## config.mk

```make
export PLATFORM = asap7
export DESIGN_NAME = mode_sequencer_flat
export DESIGN_NICKNAME = d
export VERILOG_FILES = /design/src/rtl/mode_sequencer_pkg.sv /design/src/rtl/mode_sequencer_if.sv /design/src/rtl/mode_sequencer_btn_cond.sv /design/src/rtl/mode_sequencer.sv /design/src/flat_wrapper.sv
export SDC_FILE = /design/constraint.sdc
export NUM_CORES = 1
export LEC_CHECK = 0
export ABC_AREA = 1
export BUFFER_PORTS_ARGS = -buffer_cell BUFx2_ASAP7_75t_R
export CORE_MARGIN = 1
export CORE_UTILIZATION = 55
export CORNER = WC
export CTS_CLUSTER_DIAMETER = 20
export DETAILED_ROUTE_END_ITERATION = 16
export PLACE_DENSITY = 0.77
export SETUP_SLACK_MARGIN = 10.0
export SLEW_MARGIN = 15
export SYNTH_ARGS = -nofsm -noshare
export SYNTH_HDL_FRONTEND = slang
export SYNTH_SLANG_ARGS = --single-unit
```

## constraint.sdc

```tcl
# times in ps, capacitances in fF
create_clock -name clk -period 410 [get_ports clk]
set_input_delay 82 -clock clk [delete_from_list [all_inputs] [get_ports clk]]
set_output_delay 82 -clock clk [all_outputs]
set_load 10 [all_outputs]
```

## src/rtl/mode_sequencer_pkg.sv

```systemverilog
// Shared constants for the pattern sequencer: index range, FSM encoding, default timing.
// Index wrap helpers live here so the top and any future users agree on 9->0 / 0->9.
package mode_sequencer_pkg;

    localparam int         PATTERN_COUNT = 10;
    localparam logic [3:0] MAX_IDX       = 4'(PATTERN_COUNT - 1);

    localparam logic [0:0] ST_MAN  = 1'b0;
    localparam logic [0:0] ST_AUTO = 1'b1;

    localparam int DWELL_DEFAULT = 1000;
    localparam int DEB_DEFAULT   = 16;
    localparam int DWELL_W       = 24;
    localparam int DEB_W         = 8;

    typedef enum logic [1:0] {
        STEP_NONE = 2'd0,
        STEP_UP   = 2'd1,
        STEP_DN   = 2'd2
    } step_e;

    function automatic logic [3:0] idx_inc(input logic [3:0] idx);
        return (idx >= MAX_IDX) ? 4'd0 : idx + 4'd1;
    endfunction

    function automatic logic [3:0] idx_dec(input logic [3:0] idx);
        return (idx == 4'd0) ? MAX_IDX : idx - 4'd1;
    endfunction

endpackage

```

## src/rtl/mode_sequencer_if.sv

```systemverilog
// Button inputs and pattern outputs of the mode sequencer, bundled for port connection.
interface mode_sequencer_if;

    logic       nxt;
    logic       prv;
    logic       aut;
    logic [3:0] q;
    logic       stp;
    logic       amode;

    modport master (output nxt, prv, aut, input q, stp, amode);
    modport slave  (input nxt, prv, aut, output q, stp, amode);

endinterface

```

## src/rtl/mode_sequencer_btn_cond.sv

```systemverilog
// Push-button conditioner: 2-flop synchronizer, DEB-cycle debouncer, rising-edge event.
module btn_cond
    import mode_sequencer_pkg::*;
#(
    parameter int DEB = DEB_DEFAULT
) (
    input  logic clk,
    input  logic rst,
    input  logic i_btn,
    output logic o_evt
);

    localparam logic [DEB_W-1:0] CNT_TC = DEB_W'(DEB - 1);

    logic [1:0]       r_sync;
    logic             r_level;
    logic             r_level_d;
    logic [DEB_W-1:0] r_cnt;

    // NOTE: non-blocking assignments so every flop samples pre-edge values of the others.
    always_ff @(posedge clk or posedge rst) begin
        if (rst) begin
            r_sync    <= '0;
            r_level   <= 1'b0;
            r_level_d <= 1'b0;
            r_cnt     <= '0;
        end else begin
            r_sync    <= {r_sync[0], i_btn};
            r_level_d <= r_level;
            // Any return to the accepted level restarts the stability window.
            if (r_sync[1] == r_level) begin
                r_cnt <= '0;
            end else if (r_cnt == CNT_TC) begin
                r_level <= r_sync[1];
                r_cnt   <= '0;
            end else begin
                r_cnt <= r_cnt + 1'b1;
            end
        end
    end

    assign o_evt = r_level & ~r_level_d;

endmodule

```

## src/rtl/mode_sequencer.sv

```systemverilog
// Pattern index sequencer: manual next/prev stepping plus an auto mode that advances
// the index every DWELL cycles. Buttons are conditioned by three btn_cond instances.
module mode_sequencer
    import mode_sequencer_pkg::*;
#(
    parameter int DWELL = DWELL_DEFAULT,
    parameter int DEB   = DEB_DEFAULT
) (
    input  logic             clk,
    input  logic             rst,
    mode_sequencer_if.slave  bus
);

    localparam logic [DWELL_W-1:0] DWELL_TC = DWELL_W'(DWELL - 1);

    logic w_nxt_evt;
    logic w_prv_evt;
    logic w_aut_evt;

    btn_cond #(.DEB(DEB)) u_nxt (.clk(clk), .rst(rst), .i_btn(bus.nxt), .o_evt(w_nxt_evt));
    btn_cond #(.DEB(DEB)) u_prv (.clk(clk), .rst(rst), .i_btn(bus.prv), .o_evt(w_prv_evt));
    btn_cond #(.DEB(DEB)) u_aut (.clk(clk), .rst(rst), .i_btn(bus.aut), .o_evt(w_aut_evt));

    logic [0:0]         r_state;
    logic [3:0]         r_q;
    logic               r_stp;
    logic [DWELL_W-1:0] r_dwell;

    step_e w_man_step;
    logic  w_dwell_tc;

    // NOTE: every always_comb output gets a default first so no latch is inferred.
    always_comb begin
        w_man_step = STEP_NONE;
        if (w_nxt_evt && !w_prv_evt) begin
            w_man_step = STEP_UP;
        end else if (w_prv_evt && !w_nxt_evt) begin
            w_man_step = STEP_DN;
        end
    end

    assign w_dwell_tc = (r_state == ST_AUTO) && (r_dwell == DWELL_TC);

    always_ff @(posedge clk or posedge rst) begin
        if (rst) begin
            r_state <= ST_MAN;
            r_q     <= '0;
            r_stp   <= 1'b0;
            r_dwell <= '0;
        end else begin
            if (w_aut_evt) begin
                r_state <= ~r_state;
            end

            // Out-of-range recovery beats manual steps, which beat the dwell step.
            r_stp <= 1'b1;
            if (r_q > MAX_IDX) begin
                r_q <= '0;
            end else if (w_man_step == STEP_UP) begin
                r_q <= idx_inc(r_q);
            end else if (w_man_step == STEP_DN) begin
                r_q <= idx_dec(r_q);
            end else if (w_dwell_tc) begin
                r_q <= idx_inc(r_q);
            end else begin
                r_stp <= 1'b0;
            end

            if (r_state == ST_MAN || w_aut_evt || w_man_step != STEP_NONE || w_dwell_tc) begin
                r_dwell <= '0;
            end else begin
                r_dwell <= r_dwell + 1'b1;
            end
        end
    end

    assign bus.q     = r_q;
    assign bus.stp   = r_stp;
    assign bus.amode = (r_state == ST_AUTO);

endmodule

```

## src/flat_wrapper.sv

```systemverilog
// flat-port wrapper written by rule: the top's interface ports become plain ports
module mode_sequencer_flat import mode_sequencer_pkg::*;
#(
    parameter int DWELL = DWELL_DEFAULT,
    parameter int DEB   = DEB_DEFAULT
)
  (clk, rst, bus_nxt, bus_prv, bus_aut, bus_q, bus_stp, bus_amode);
  mode_sequencer_if bus_i ();
  input  logic clk;
  input  logic rst;
  input wire logic [$bits(bus_i.nxt)-1:0] bus_nxt;
  input wire logic [$bits(bus_i.prv)-1:0] bus_prv;
  input wire logic [$bits(bus_i.aut)-1:0] bus_aut;
  output wire logic [$bits(bus_i.q)-1:0] bus_q;
  output wire logic [$bits(bus_i.stp)-1:0] bus_stp;
  output wire logic [$bits(bus_i.amode)-1:0] bus_amode;
  assign bus_i.nxt = bus_nxt;
  assign bus_i.prv = bus_prv;
  assign bus_i.aut = bus_aut;
  assign bus_q = bus_i.q;
  assign bus_stp = bus_i.stp;
  assign bus_amode = bus_i.amode;
  mode_sequencer #(.DWELL(DWELL), .DEB(DEB)) u_core (.clk(clk), .rst(rst), .bus(bus_i));
endmodule
```

After elaboration in Yosys (flattened, before gate mapping) --
Index checks and enable logic that the tools add are counted.
Cells by class: equal/unequal tests 9, bitwise gates (word level) 10, reductions and logical operators 14, order comparisons 2, multiplexer cells 19, add/sub/neg operators 6
Operators by type and width (count):
- $mux W8 | 6
- $add A24 B1 Y24 const B | 1
- $add A8 B1 Y8 const B | 3
- $eq A24 B10 Y1 const B | 1
- $eq A8 B4 Y1 const B | 3
- $mux W24 | 1
- $mux W4 | 6
- $not A1 Y1 | 7
- $reduce_and A2 Y1 | 3
- $add A4 B1 Y4 const B | 1
- $ge A4 B4 Y1 const B | 1
- $gt A4 B4 Y1 const B | 1
- $logic_not A4 Y1 | 1
- $mux W1 | 4
- $mux W2 | 2
- $reduce_bool A4 Y1 | 1
- $sub A4 B1 Y4 const B | 1
- $and A1 B1 Y1 | 3
- $eq A1 B1 Y1 | 3
- $logic_and A1 B1 Y1 | 3
- $logic_or A1 B1 Y1 | 3
- $eq A2 B1 Y1 const B | 1
- $eq A2 B2 Y1 const B | 1
- $logic_not A1 Y1 | 2
- $reduce_bool A2 Y1 | 1
Word-level totals: output and inout port bits 6, input bits 5, logic and storage cells 76, register bits 66

Depth between registers and ports, before layout --
Gate-level depths: netlist (run 1).
word-level depth 10, depth in mapped cells 9, gate-level depth less buffers 8

Cells and area by module --
Synthesis (run 1) repeated with hierarchy kept, for this count alone.
Second synthesis, totals: cells, all modules 421, area total of the unflattened synthesis 58.612 sq um
By module, submodules not included:
- mode_sequencer | area each 31.872 sq um, cells each 249, instances 1, seq. area each 11.372 sq um
- btn_cond at u_core.u_aut ... | area each 8.923 sq um, cells each 57, instances 2, seq. area each 4.549 sq um
- btn_cond at u_core.u_nxt | area each 8.894 sq um, cells each 58, instances 1, seq. area each 4.549 sq um

Least setup slack after synthesis (run 1) --
No wires, ideal clock.
path type register to register, from reg u_core.r_q[3] (netlist: u_core.bus.q[3]), to reg u_core.r_q[3] (netlist: u_core.bus.q[3]), cell stages (with the launch flop) 7, required time 396.1 ps, arrival 432.0 ps, setup time 13.9 ps, period minus slack after synthesis 445.8 ps, path slack -35.8 ps, path buffers 1, cell sequence DFFASRHQNx1 INVx1 OA21x2 BUFx3 INVx1 NAND3x1 NAND2x1
Between the ends: longest elaborated chain between the ends 6, elaborated cells on any way between the ends 12, those cells by class 2 x add/sub; 2 x order compare; 6 x mux; 2 x reduce/logical
RTL lines:
- start, declared | line mode_sequencer.sv:25 | logic [3:0] r_q;
- start signal, assigned | line mode_sequencer.sv:60 | r_q <= idx_inc(r_q);
- start signal, assigned | line mode_sequencer.sv:62 | r_q <= idx_dec(r_q);
- start signal, assigned | line mode_sequencer.sv:64 | r_q <= idx_inc(r_q);
- $add A4 B1 Y4 / $ge A4 B4 Y1 (equally long branches) | line mode_sequencer_pkg.sv:23 | return (idx >= MAX_IDX) ? 4'd0 : idx + 4'd1;
- $mux W4 | line mode_sequencer_pkg.sv:23
- $mux W4 | line mode_sequencer.sv:63 | end else if (w_dwell_tc) begin
- $mux W4 | line mode_sequencer.sv:61 | end else if (w_man_step == STEP_DN) begin
- $mux W4 | line mode_sequencer.sv:59 | end else if (w_man_step == STEP_UP) begin
- $mux W4 | line mode_sequencer.sv:57 | if (r_q > MAX_IDX) begin
Parallel ways exist; a longest one is shown, timed or not. The select of a mux whose other input is x is not followed. A chain may end at the register's enable or synchronous reset.

Worst setup path in the final report (run 1) --
from reg u_core.r_dwell[4], to reg u_core.r_dwell[8]
Between the ends: longest elaborated chain between the ends 4, elaborated cells on any way between the ends 5, those cells by class 1 x add/sub; 1 x eq/ne; 1 x mux; 2 x reduce/logical
RTL lines:
- start, declared | line mode_sequencer.sv:27 | logic [DWELL_W-1:0] r_dwell;
- start signal, assigned | line mode_sequencer.sv:72 | r_dwell <= r_dwell + 1'b1;
- branches (longest 3 deep; another with $add A24 B1 Y24)
- $mux W24 * | line mode_sequencer.sv:69 | if (r_state == ST_MAN || w_aut_evt || w_man_step != STEP_NONE || w_dwell_tc) begin
Mark *: on every way between the ends.

==> results of run 1 <==
==> power by group <==
group          switching (mW)  internal, mW
clock network          0.0559        0.0253
logic                  0.0132       0.00599
registers             0.00185        0.0889
total                  0.0710         0.120
==> per-stage QoR <==
step | cells | util (%) | setup slack, ps
CTS | 592 | 64.82 | 13.02
global route | 595 | 65.42 | 2.421
detailed placement | 560 | 62.37 | 10.21
floorplan | 465 | - | -10.06
finish | 595 | 65.42 | 10.24
global placement | 560 | 62.37 | 13.90
==> repair_timing <==
| action | in CTS | in global routing |
|---|---|---|
| hold endpoints to repair | 3 | 0 |
| pin swaps | 0 | 2 |
| setup buffers | 10 | 3 |
| endpoints found under the setup margin | 13 | 24 |
| hold buffers | 6 | 0 |
| resized for setup | 4 | 11 |
| cloned | 0 | 0 |
==> worst max-delay path, stage by stage, from the launching register on <==
cell                     delay, ps
DFFASRHQNx1_ASAP7_75t_R        118
NOR2x1_ASAP7_75t_R              39
BUFx2_ASAP7_75t_R               41
AND3x1_ASAP7_75t_R              37
BUFx2_ASAP7_75t_R               41
NAND2x1_ASAP7_75t_R             19
XNOR2x2_ASAP7_75t_R             59
NOR2x1_ASAP7_75t_R              16
==> state kept, by name, summed over array words and instances, names as in the netlist <==
register                count
u_core.u_aut.r_sync         2
u_core.u_aut.r_cnt          8
u_core.u_prv.r_cnt          8
u_core.u_aut.r_level        1
u_core.u_prv.r_level_d      1
u_core.u_prv.r_sync         2
u_core.bus.q                4
u_core.u_nxt.r_level_d      1
u_core.bus.amode            1
u_core.bus.stp              1
u_core.u_nxt.r_level        1
u_core.u_aut.r_level_d      1
u_core.r_dwell             24
u_core.u_nxt.r_cnt          8
u_core.u_prv.r_level        1
u_core.u_nxt.r_sync         2
==> final cells by class <==
class	instances	area, um^2
sequential	66	25.02
timing repair buffer	52	4.214
multi-input combinational	266	27.59
tie	66	2.887
clock buffer	10	0.7290
inverter	55	2.537
tap	74	2.158
fill	519	34.70
clock inverter	6	0.5103
==> final timing paths <==
kind                       cells after the start                          endpoint  slack, ps
min reg2reg                                    1  u_core.u_prv.r_sync[1]$_DFF_PP0_         66
min                                            2  u_core.u_aut.r_sync[1]$_DFF_PP0_          8
max                                            7       u_core.r_dwell[8]$_DFF_PP0_         10
min in group clk                               3  u_core.u_aut.r_sync[0]$_DFF_PP0_         27
max reg2reg                                    7       u_core.r_dwell[8]$_DFF_PP0_         10
max in group asynchronous                      3   u_core.u_aut.r_cnt[6]$_DFF_PP0_        265
==> synth_stat cells (all sizes together) <==
cell type / n
BUF: 12
TIEHI: 1
XNOR2: 13
XOR2: 9
DFFASRHQN: 66
AND3: 14
OR2: 1
OA21: 4
AOI21: 9
AND2: 13
NAND2: 69
OAI21: 16
NOR3: 3
NAND3: 16
INV: 55
AO21: 10
OR3: 6
AND4: 1
NOR2: 82
==> cell usage in the layout (no fill, tap or decap), types with 6 or more instances in the layout <==
cell type	n
AND2x2_ASAP7_75t_R	13
AND3x1_ASAP7_75t_R	14
AO21x1_ASAP7_75t_R	10
AOI21x1_ASAP7_75t_R	9
BUFx2_ASAP7_75t_R	53
DFFASRHQNx1_ASAP7_75t_R	66
INVx1_ASAP7_75t_R	50
INVx3_ASAP7_75t_R	6
NAND2x1_ASAP7_75t_R	64
NAND3x1_ASAP7_75t_R	16
NOR2x1_ASAP7_75t_R	78
OAI21x1_ASAP7_75t_R	16
OR3x1_ASAP7_75t_R	6
TIEHIx1_ASAP7_75t_R	66
XNOR2x2_ASAP7_75t_R	13
XOR2x2_ASAP7_75t_R	9
==> cells by family after synthesis <==
logic type                count (synthesis)
AOI/OAI and AO/OA                        39
xor gates and xnor gates                 22
buffers and inverters                    67
DFF                                      66
other                                     1
and+or+nand+nor                         205
==> layer usage <==
layer	track usage (%)	vias to the layer above	routed length [um]
M1	-	1381	-
M2	15.90	1854	322
M3	15.07	143	417
M4	1.486	14	48
M5	2.487	0	16
M6	0	0	0
M7	0	-	0
==> summary.log, run 1 <==
qor: logic_synthesis.synth_compound_gate_area_share 7.502%
qor: final_layout.diodes 0
qor: worst_setup_path.cp-startpoint u_core.r_dwell[4]$_DFF_PP0_
qor: logic_synthesis.yosys.area_share.adder 0%
qor: final_layout.final_area 65.64 um^2
qor: sta.clock-skew-final 10.24 ps
qor: worst_setup_path.critPathKind flip-flop to flip-flop
qor: placed_design.port_buffers 10
qor: worst_setup_path.worst_ep_arrival_time 467 ps
qor: cts.cts_buffers 9
qor: sta.grt_setup_unrepaired yes
qor: logic_synthesis.synth_simple_gate_area_share 34.85%
qor: global_routing.maximum_number_of_pins_on_one_net_before_global_route_repair 36
qor: die.io_pins 11
qor: logic_synthesis.cell_taking_the_most_area_after_synthesis DFFASRHQNx1_ASAP7_75t_R
qor: die.fp-row-count 37
qor: logic_synthesis.flip_flop_and_latch_count_after_synthesis 66
qor: sta.maxClockFrequency 2502 MHz
qor: die.core_area 100.3 um^2
qor: routing.wirelength 805 um
qor: die.initial_core_util 55.78%
qor: sta.total_setup_violations_reported_at_the_end_of_the_flow 0
qor: die.horizontal_die_dimension 12.09 um
qor: cts.cts.clk_slew.worst_paths 56 ps
qor: logic_synthesis.mappedNetlistArea 55.97 um^2
qor: sta.layout_worst_path_cycle_share 97.50%
qor: routing.route.vias.total 3,392
qor: global_routing.grt_total_ovfl 0
qor: pwr.p_total 0.1918 mW
qor: routing.avgViaCountPerCell 5.701
qor: run_status.result_of_the_run finished, final reports clean
qor: sta.min_period 399.8 ps
qor: cts.cts.htree.levels 3
qor: sta.worst_slew_pin_slew 166.8 ps
qor: routing.antenna_left 0
qor: routing.detailedRoute.firstPassIterationCount 4
qor: cts.tritoncts_clock_tree built
qor: die.fp.dieArea 146.1 um^2
qor: logic_synthesis.syn_avg_cell_area 0.1399 um^2
qor: logic_synthesis.yosysSeqAreaShare 44.70%
qor: routing.drt_iter0_markers 79
qor: worst_setup_path.worst_setup_path_end_kind flip-flop
qor: pwr.reported_leakage_power 653.8 nW
qor: logic_synthesis.ys_types 25
qor: logic_synthesis.synth_top_cells_by_area DFFASRHQNx1_ASAP7_75t_R, NOR2x1_ASAP7_75t_R, NAND2x1_ASAP7_75t_R
qor: worst_setup_path.worstSetupStartpointType flip-flop
qor: worst_hold_path.hp-class primary input to asynchronous set/reset pin
qor: logic_synthesis.netlist.area_leader.share 44.70%
qor: placed_design.gp_routability_congestion 0.5531
qor: logic_synthesis.syn-instance-count 400
qor: global_routing.grt_pass1_wl 1387 um
qor: worst_setup_path.required 478 ps
qor: global_routing.global_route.usage.total 7.150%
qor: worst_setup_path.critical_path.max_fanout 3
qor: logic_synthesis.largest_family_of_logic_cells_by_synthesized_area simple AND/OR/NAND/NOR gates
qor: final_layout.area_growth 17.27%
qor: sta.report.final.hold_viol_count 0
qor: final_layout.num-nets-final 521
qor: die.die_height 12.09 um
qor: worst_setup_path.regToRegStartpoint u_core.r_dwell[4]$_DFF_PP0_
qor: pwr.vdd_drop_max 1.126 mV
qor: sta.hold_slack 8.393 ps
qor: routing.detail_route.drc_violations 0
qor: flow_run.max_cap_violations 0
qor: routing.routedWlPerCell 1.353 um
qor: cts.clk_root_buffer_cell BUFx2_ASAP7_75t_R
qor: pwr.pwr_density_cell 2922 nW/um^2
qor: global_routing.number_of_global_route_vias_before_repair 3,278
qor: logic_synthesis.synthXorXnorAreaFrac 6.304%
qor: logic_synthesis.yosys_warnings 1
qor: sta.max-slew-margin-rel 47.87%
qor: sta.timing.final.max_slew_violations 0
qor: placed_design.detailed_place.area 62.58 um^2
qor: placed_design.place.detailed.hpwl 606.4 um
qor: cts.worstSkewPairLatency 97 ps
qor: sta.final_tns_setup 0 ps
qor: final_layout.drive_gt1_share 23.42%
qor: cts.cts-root-to-sink-buffers 2
qor: cts.tritoncts_num_sinks 66
No activity file was read; power rests on OpenSTA's default activity.
==> inputs of run 2 (changes only) <==
--- a/config.mk
+++ b/config.mk
@@ -12,7 +12,7 @@
 export CORNER = WC
 export CTS_CLUSTER_DIAMETER = 20
 export DETAILED_ROUTE_END_ITERATION = 16
-export PLACE_DENSITY = 0.77
+export PLACE_DENSITY = 0.74
 export SETUP_SLACK_MARGIN = 10.0
 export SLEW_MARGIN = 15
 export SYNTH_ARGS = -nofsm -noshare
==> constraint.sdc (replaced) <==
# times in ps, capacitances in fF
create_clock -name clk -period 460 [get_ports clk]
set_input_delay 92 -clock clk [delete_from_list [all_inputs] [get_ports clk]]
set_output_delay 92 -clock clk [all_outputs]
set_load 10 [all_outputs]
==> summary.log, run 2 (synthesis gave the netlist of run 1 again) <==
qor: routing.routedWlPerCell 1.346 um [-0.54%]
qor: sta.total_setup_violations_reported_at_the_end_of_the_flow 0 [unchanged]
qor: cts.cts.htree.levels 3 [unchanged]
qor: sta.layout_worst_path_cycle_share 93.24%
qor: worst_setup_path.crit_chain INVx1 > BUFx2
qor: routing.detail_route.drc_violations 0 [unchanged]
qor: global_routing.global_route.usage.total 6.924% [-0.23 points]
qor: sta.timing.final.max_slew_violations 0 [unchanged]
qor: worst_setup_path.critical-path-top-delay-family buffers and inverters
qor: final_layout.layout.area.seq 25.02 um^2 [unchanged]
qor: final_layout.diodes 0 [unchanged]
qor: pwr.pwr_density_cell 2818 nW/um^2 [-3.6%]
qor: pwr.vdd_drop_max 1.287 mV [+14%]
qor: final_layout.largest_register_ff_count 24 [unchanged]
qor: flow_run.max_cap_violations 0 [unchanged]
qor: routing.wirelength 767 um [-4.7%]
qor: routing.route.vias.total 3,316 [-2.2%]
qor: die.core_area 100.3 um^2 [unchanged]
qor: die.die_height 12.09 um [unchanged]
qor: final_layout.leading_cell_type_in_the_layout_fill_and_taps_excluded NOR2x1_ASAP7_75t_R
qor: die.io_pins 11 [unchanged]
qor: worst_setup_path.worstPathBufferInverterCount 2 [unchanged]
qor: final_layout.num-nets-final 496 [-4.8%]
qor: sta.final_tns_setup 0 ps [unchanged]
qor: final_layout.drive_gt1_share 18.35% [-5.1 points]
qor: routing.avgViaCountPerCell 5.818 [+2.0%]
qor: sta.min_period 428.9 ps
qor: run_status.result_of_the_run finished, final reports clean
qor: final_layout.final_cell_mix NOR2x1_ASAP7_75t_R, NAND2x1_ASAP7_75t_R, DFFASRHQNx1_ASAP7_75t_R, TIEHIx1_ASAP7_75t_R, INVx1_ASAP7_75t_R
qor: placed_design.port_buffers 10 [unchanged]
qor: final_layout.most_flops_register u_core.r_dwell
qor: die.fp.dieArea 146.1 um^2 [unchanged]
qor: global_routing.grt_total_ovfl 0 [unchanged]
qor: routing.antenna_left 0 [unchanged]
qor: sta.grt_setup_unrepaired no
qor: global_routing.number_of_global_route_vias_before_repair 3,089 [-5.8%]
qor: cts.tritoncts_clock_tree built
qor: cts.cts_buffers 9 [unchanged]
qor: global_routing.maximum_number_of_pins_on_one_net_before_global_route_repair 43 [+19%]
qor: worst_setup_path.required 368 ps [-110 ps]
qor: worst_setup_path.worst_ep_arrival_time 337 ps [-131 ps]
qor: sta.max-slew-margin-rel 35.58% [-12 points]
qor: worst_setup_path.worstSetupStartpointType flip-flop
qor: cts.cts-root-to-sink-buffers 2 [unchanged]
qor: final_layout.final_core_utilization 63.18% [-2.2 points]
qor: die.fp-row-count 37 [unchanged]
qor: worst_setup_path.worst_setup_path_end_kind output pin
qor: die.initial_core_util 55.78% [unchanged]
qor: cts.cts.clk_slew.worst_paths 55 ps [-2 ps]
qor: sta.report.final.hold_viol_count 0 [unchanged]
qor: die.horizontal_die_dimension 12.09 um [unchanged]
qor: final_layout.layout.cells.non_filler 570 [-4.2%]
qor: pwr.reported_leakage_power 600.6 nW [-8.1%]
qor: worst_setup_path.critical_path.slowest_cell DFFASRHQNx1_ASAP7_75t_R
qor: final_layout.fillerInstances 544 [+4.8%]
qor: global_routing.grt_pass1_wl 1337 um [-3.6%]
qor: sta.hold_slack 12.23 ps [+3.839 ps]
qor: routing.detailedRoute.firstPassIterationCount 2 [-2]
qor: cts.worstSkewPairLatency 97 ps [about the same]
qor: placed_design.gp_routability_congestion 0.5474 [-1.0%]
qor: final_layout.multi_input_comb_area 27.29 um^2 [-1.1%]
qor: final_layout.area_growth 13.26%
qor: cts.tritoncts_num_sinks 66 [unchanged]
qor: routing.drt_iter0_markers 36 [-54%]
qor: placed_design.place.detailed.hpwl 587.9 um [-3.1%]
qor: placed_design.dp.cells 549 [-2.0%]
qor: sta.maxClockFrequency 2332 MHz
qor: cts.clk_root_buffer_cell BUFx2_ASAP7_75t_R
qor: worst_setup_path.critPathKind flip-flop to output pin
qor: worst_setup_path.crit_path_max_incr_delay 119 ps [about the same]
qor: sta.worst_slew_pin_slew 206.1 ps [+39.33 ps]
qor: sta.clock-skew-final 9.336 ps [-0.9032 ps]
qor: worst_setup_path.critical_path.max_fanout 4 [+1]
qor: worst_hold_path.hp-class primary input to flip-flop
[run 2: changes by cell type in the layout (fill, tap and decap cells not counted), moves of 3 or more]
cell                 before  now
NAND2x1_ASAP7_75t_R      64   67
INVx3_ASAP7_75t_R         6    3
BUFx2_ASAP7_75t_R        53   33
BUFx6f_ASAP7_75t_R        4    1
NAND2x2_ASAP7_75t_R       5    2
[run 2: cell type report]
cell class	count	share of cell area (%)
tie	66	4.554
clock inverter	5	0.7130
clock buffer	11	1.587
timing repair buffer	27	3.266
sequential	66	39.47
multi-input combinational	266	43.05
inverter	55	3.956
tap	74	3.404
[run 2: path summary, 6_finish.rpt]
kind,startpoint,slack [ps],cells past startpoint,endpoint
setup reg to reg,u_core.r_dwell[12]$_DFF_PP0_,37,7,u_core.r_dwell[3]$_DFF_PP0_
min in group asynchronous,rst,30,2,u_core.u_aut.r_sync[1]$_DFF_PP0_
hold reg to reg,u_core.u_prv.r_sync[0]$_DFF_PP0_,67,1,u_core.u_prv.r_sync[1]$_DFF_PP0_
max in group asynchronous,rst,294,3,u_core.u_nxt.r_sync[0]$_DFF_PP0_
setup / recovery,u_core.bus.q[1]$_DFFE_PP0P_,31,2,bus_q[1]
hold / removal,bus_prv,12,2,u_core.u_prv.r_sync[0]$_DFF_PP0_
[run 2: per-layer routing]
| metal | wire [um] | track usage, % |
|---|---|---|
| M2 | 322 | 15.92 |
| M4 | 44 | 1.621 |
| M3 | 383 | 13.87 |
| M5 | 18 | 2.655 |
| M6 | 0 | 0 |
| M7 | 0 | 0 |
[run 2: what timing repair did]
action / in CTS / in global routing
setup buffers: 0 / 2
pin swaps: 0 / 1
endpoints found under the hold margin: 3 / 0
hold buffers: 3 / 0
resized for setup: 1 / 3
setup endpoints to repair: 1 / 5
[run 2: stage by stage]
| stage | area, um^2 | worst slack (ps) | power, mW |
|---|---|---|---|
| after floorplan | 58.82 | 14.16 | 0.09730 |
| after global placement | 61.47 | 44.00 | 0.09909 |
| after detailed placement | 61.47 | 36.10 | 0.09931 |
| after CTS | 63.16 | 12.22 | 0.1798 |
| after global routing | 63.39 | 10.82 | 0.1855 |
| final | 63.39 | 31.11 | 0.1786 |
[run 2: report_power, final]
group	internal, mW	total [mW]	switching, mW	leakage (nW)
combinational	0.00440	0.0161	0.0113	453
sequential	0.0792	0.0811	0.00179	125
clock	0.0317	0.0814	0.0497	22.5
[run 2: worst register-to-register path: stages, from the launching register on]
cell and delay (ps):
DFFASRHQNx1_ASAP7_75t_R 136, NAND2x1_ASAP7_75t_R 41, NOR2x1_ASAP7_75t_R 25, NAND2x1_ASAP7_75t_R 25, NOR2x1_ASAP7_75t_R 20, AOI21x1_ASAP7_75t_R 30
NAND2x2_ASAP7_75t_R 74, AOI21x1_ASAP7_75t_R 39
==> inputs of run 3 (changes only) <==
--- a/config.mk
+++ b/config.mk
@@ -7,12 +7,15 @@
 export LEC_CHECK = 0
 export ABC_AREA = 1
 export BUFFER_PORTS_ARGS = -buffer_cell BUFx2_ASAP7_75t_R
+export CELL_PAD_IN_SITES_DETAIL_PLACEMENT = 1
+export CELL_PAD_IN_SITES_GLOBAL_PLACEMENT = 1
+export CORE_ASPECT_RATIO = 0.5
 export CORE_MARGIN = 1
 export CORE_UTILIZATION = 55
 export CORNER = WC
 export CTS_CLUSTER_DIAMETER = 20
 export DETAILED_ROUTE_END_ITERATION = 16
-export PLACE_DENSITY = 0.74
+export PLACE_DENSITY_LB_ADDON = 0.1
 export SETUP_SLACK_MARGIN = 10.0
 export SLEW_MARGIN = 15
 export SYNTH_ARGS = -nofsm -noshare
==> summary.log, run 3 (synthesis gave the netlist of run 1 again) <==
qor: cts.cts_buffers 9 [unchanged]
qor: sta.layout_worst_path_cycle_share 92.28% [-0.95 points]
qor: worst_setup_path.regToRegStartpoint u_core.r_dwell[10]$_DFF_PP0_
qor: cts.tritoncts_num_sinks 66 [unchanged]
qor: worst_setup_path.crit_chain INVx2 > BUFx2
qor: worst_setup_path.required 368 ps [about the same]
qor: worst_setup_path.minimum_setup_slack_among_reg_to_reg_paths 37 ps [about the same]
qor: cts.clk_root_buffer_cell BUFx4_ASAP7_75t_R
qor: sta.total_setup_violations_reported_at_the_end_of_the_flow 0 [unchanged]
qor: cts.postCtsSetupBuffers 0 [unchanged]
qor: placed_design.dp.cells 531 [-3.3%]
qor: routing.routedWlPerCell 1.716 um [+28%]
qor: pwr.intPower 0.1287 mW [+12%]
qor: routing.detail_route.drc_violations 0 [unchanged]
qor: final_layout.largest_register_ff_count 24 [unchanged]
qor: placed_design.port_buffers 10 [unchanged]
qor: cts.worstSkewPairLatency 91 ps [-5 ps]
qor: routing.antenna_left 0 [unchanged]
qor: worst_setup_path.worst_setup_path_end_kind output pin
qor: final_layout.fillerInstances 783 [+44%]
qor: final_layout.diodes 0 [unchanged]
qor: worst_setup_path.worstSetupStartpointType flip-flop
qor: worst_setup_path.critical_path.slowest_cell DFFASRHQNx1_ASAP7_75t_R
qor: sta.grt_setup_unrepaired no
qor: worst_setup_path.crit_path_max_incr_delay 121 ps [+2 ps]
qor: final_layout.drive_gt1_share 18.67% [+0.33 points]
qor: global_routing.grt_pass1_wl 1580 um [+18%]
qor: sta.timing.final.max_slew_violations 0 [unchanged]
qor: final_layout.most_flops_register u_core.r_dwell
qor: worst_setup_path.worst-r2r-cell-count 7 [unchanged]
qor: worst_setup_path.critical_path.max_fanout 6 [+2]
qor: cts.cts.htree.levels 3 [unchanged]
qor: pwr.p_sw_share 33.04% [-2.1 points]
qor: final_layout.area_growth 12.79%
qor: die.io_pins 11 [unchanged]
qor: die.fp.dieArea 148.6 um^2 [+1.7%]
qor: sta.final_tns_setup 0 ps [unchanged]
qor: sta.worst_slew_pin_slew 209.0 ps [+2.884 ps]
qor: placed_design.place.detailed.hpwl 731.7 um [+24%]
qor: sta.max-slew-margin-rel 34.68% [-0.90 points]
qor: sta.report.final.hold_viol_count 0 [unchanged]
qor: cts.tritoncts_clock_tree built
qor: die.fp-row-count 26 [-30%]
qor: worst_setup_path.critPathKind flip-flop to output pin
qor: final_layout.num-nets-final 498 [+0.40%]
qor: final_layout.multi_input_comb_area 27.29 um^2 [unchanged]
qor: routing.wirelength 944 um [+23%]
qor: sta.final.setup.worst_slack 35.49 ps [+4.379 ps]
qor: final_layout.final_core_utilization 63.32% [+0.14 points]
qor: pwr.power.share.sequential 42.3% [-3.1 points]
qor: worst_hold_path.hp-class primary input to flip-flop
qor: worst_setup_path.worstPathBufferInverterCount 2 [unchanged]
qor: die.core_area 99.70 um^2 [-0.64%]
qor: routing.drt_iter0_markers 40 [+11%]
qor: routing.route.vias.total 3,411 [+2.9%]
qor: sta.clock-skew-final 6.111 ps [-3.225 ps]
qor: global_routing.number_of_global_route_vias_before_repair 3,459 [+12%]
qor: routing.detailedRoute.firstPassIterationCount 3 [+1]
qor: cts.cts-root-to-sink-buffers 2 [unchanged]
qor: routing.avgViaCountPerCell 6.202 [+6.6%]
qor: worst_hold_path.worst_hold_path.endpoint u_core.u_aut.r_sync[0]$_DFF_PP0_
qor: run_status.result_of_the_run finished, final reports clean
qor: sta.min_period 424.5 ps [-4.379 ps]
qor: global_routing.grt_total_ovfl 0 [unchanged]
qor: die.initial_core_util 56.14% [+0.36 points]
qor: pwr.p_total 0.1930 mW [+8.1%]
qor: die.horizontal_die_dimension 16.27 um [+35%]
qor: worst_setup_path.critical-path-top-delay-family flip-flops
qor: sta.maxClockFrequency 2356 MHz [+1.0%]
qor: die.die_height 9.133 um [-24%]
qor: pwr.reported_leakage_power 607.7 nW [+1.2%]
qor: final_layout.leading_cell_type_in_the_layout_fill_and_taps_excluded NOR2x1_ASAP7_75t_R
qor: pwr.clock_power_share 49.3% [+3.7 points]
qor: pwr.pwr_density_cell 3058 nW/um^2 [+8.5%]
qor: worst_setup_path.regToRegEndpoint u_core.r_dwell[5]$_DFF_PP0_
qor: flow_run.max_cap_violations 0 [unchanged]
qor: cts.cts.clk_slew.worst_paths 36 ps [-19 ps]
qor: global_routing.maximum_number_of_pins_on_one_net_before_global_route_repair 38 [-12%]
qor: pwr.pwr-share-comb 8.4% [-0.6 points]
qor: final_layout.layout.area.seq 25.02 um^2 [unchanged]
qor: worst_setup_path.worst_ep_arrival_time 333 ps [-4 ps]
qor: placed_design.dp_slack 28.61 ps [-7.481 ps]
qor: worst_hold_path.hp-start bus_aut
qor: worst_setup_path.cp-startpoint u_core.bus.q[3]$_DFFE_PP0P_
qor: worst_hold_path.hold_depth 2 [unchanged]
qor: pwr.vdd_drop_max 1.342 mV [+4.3%]
qor: final_layout.layout.cells.non_filler 550 [-3.5%]
qor: placed_design.gp_routability_congestion 0.5648 [+3.2%]
qor: global_routing.global_route.usage.total 8.224% [+1.3 points]
qor: final_layout.final_cell_mix NOR2x1_ASAP7_75t_R, NAND2x1_ASAP7_75t_R, DFFASRHQNx1_ASAP7_75t_R, TIEHIx1_ASAP7_75t_R, INVx1_ASAP7_75t_R
qor: pwr.power_switching 0.06379 mW [+1.7%]
==> run 3: worst register-to-register path, stage delays in order (launching register included) <==
cell                     delay (ps)
DFFASRHQNx1_ASAP7_75t_R         120
NAND2x1_ASAP7_75t_R              50
NOR2x1_ASAP7_75t_R               26
NAND2x1_ASAP7_75t_R              27
NOR2x1_ASAP7_75t_R               22
AOI21x1_ASAP7_75t_R              31
NAND2x2_ASAP7_75t_R              78
NOR2x1_ASAP7_75t_R               33
==> run 3: worst max path at each step <==
stage                              endpoint  depth (start not counted)
6_report                           bus_q[3]                          2
3_5_place_dp   u_core.r_dwell[16]$_DFF_PP0_                          7
5_1_grt         u_core.r_dwell[3]$_DFF_PP0_                          7
3_3_place_gp   u_core.r_dwell[16]$_DFF_PP0_                          7
2_1_floorplan   u_core.bus.q[3]$_DFFE_PP0P_                          6
4_1_cts        u_core.r_dwell[16]$_DFF_PP0_                          7
==> run 3: cell type report <==
cell class	instances	share of cell area (%)
Clock buffer	11	2.055
Multi-Input combinational cell	266	43.23
Tap cell	52	2.402
Clock inverter	5	0.6928
Timing Repair Buffer	29	3.441
Inverter	55	3.972
Sequential cell	66	39.63
Tie cell	66	4.573
==> run 3: through the flow <==
stage	hold slack (ps)	area, um^2
finish	23.22	63.13
global route	17.78	63.13
CTS	19.63	63.07
detailed placement	69.68	61.10
global placement	67.66	61.10
floorplan	67.23	58.82
==> run 3: what timing repair did <==
item,in CTS,in global routing
pin swaps,0,0
hold buffers,3,0
setup endpoints to repair,1,1
endpoints found under the hold margin,3,0
resized for setup,1,1
==> run 3: routing by layer <==
metal  share of wire (%)  wire [um]  vias up  track usage, %
M3                    56        531      104           18.28
M2                    38        357     1956           17.10
M5                   1.5         14        0           1.606
M7                     0          0        -               0
M6                     0          0        0               0
M1                     -          -     1335               -
M4                   4.2         40       16           2.675
==> run 3: power groups by stage <==
stage	sequential (mW)	combinational, mW	clock [mW]
4_1_cts	0.0817	0.0161	0.0962
2_1_floorplan	0.0838	0.0135	0
3_5_place_dp	0.0840	0.0157	0
3_3_place_gp	0.0839	0.0153	0
5_1_grt	0.0818	0.0173	0.100
6_report	0.0817	0.0163	0.0951
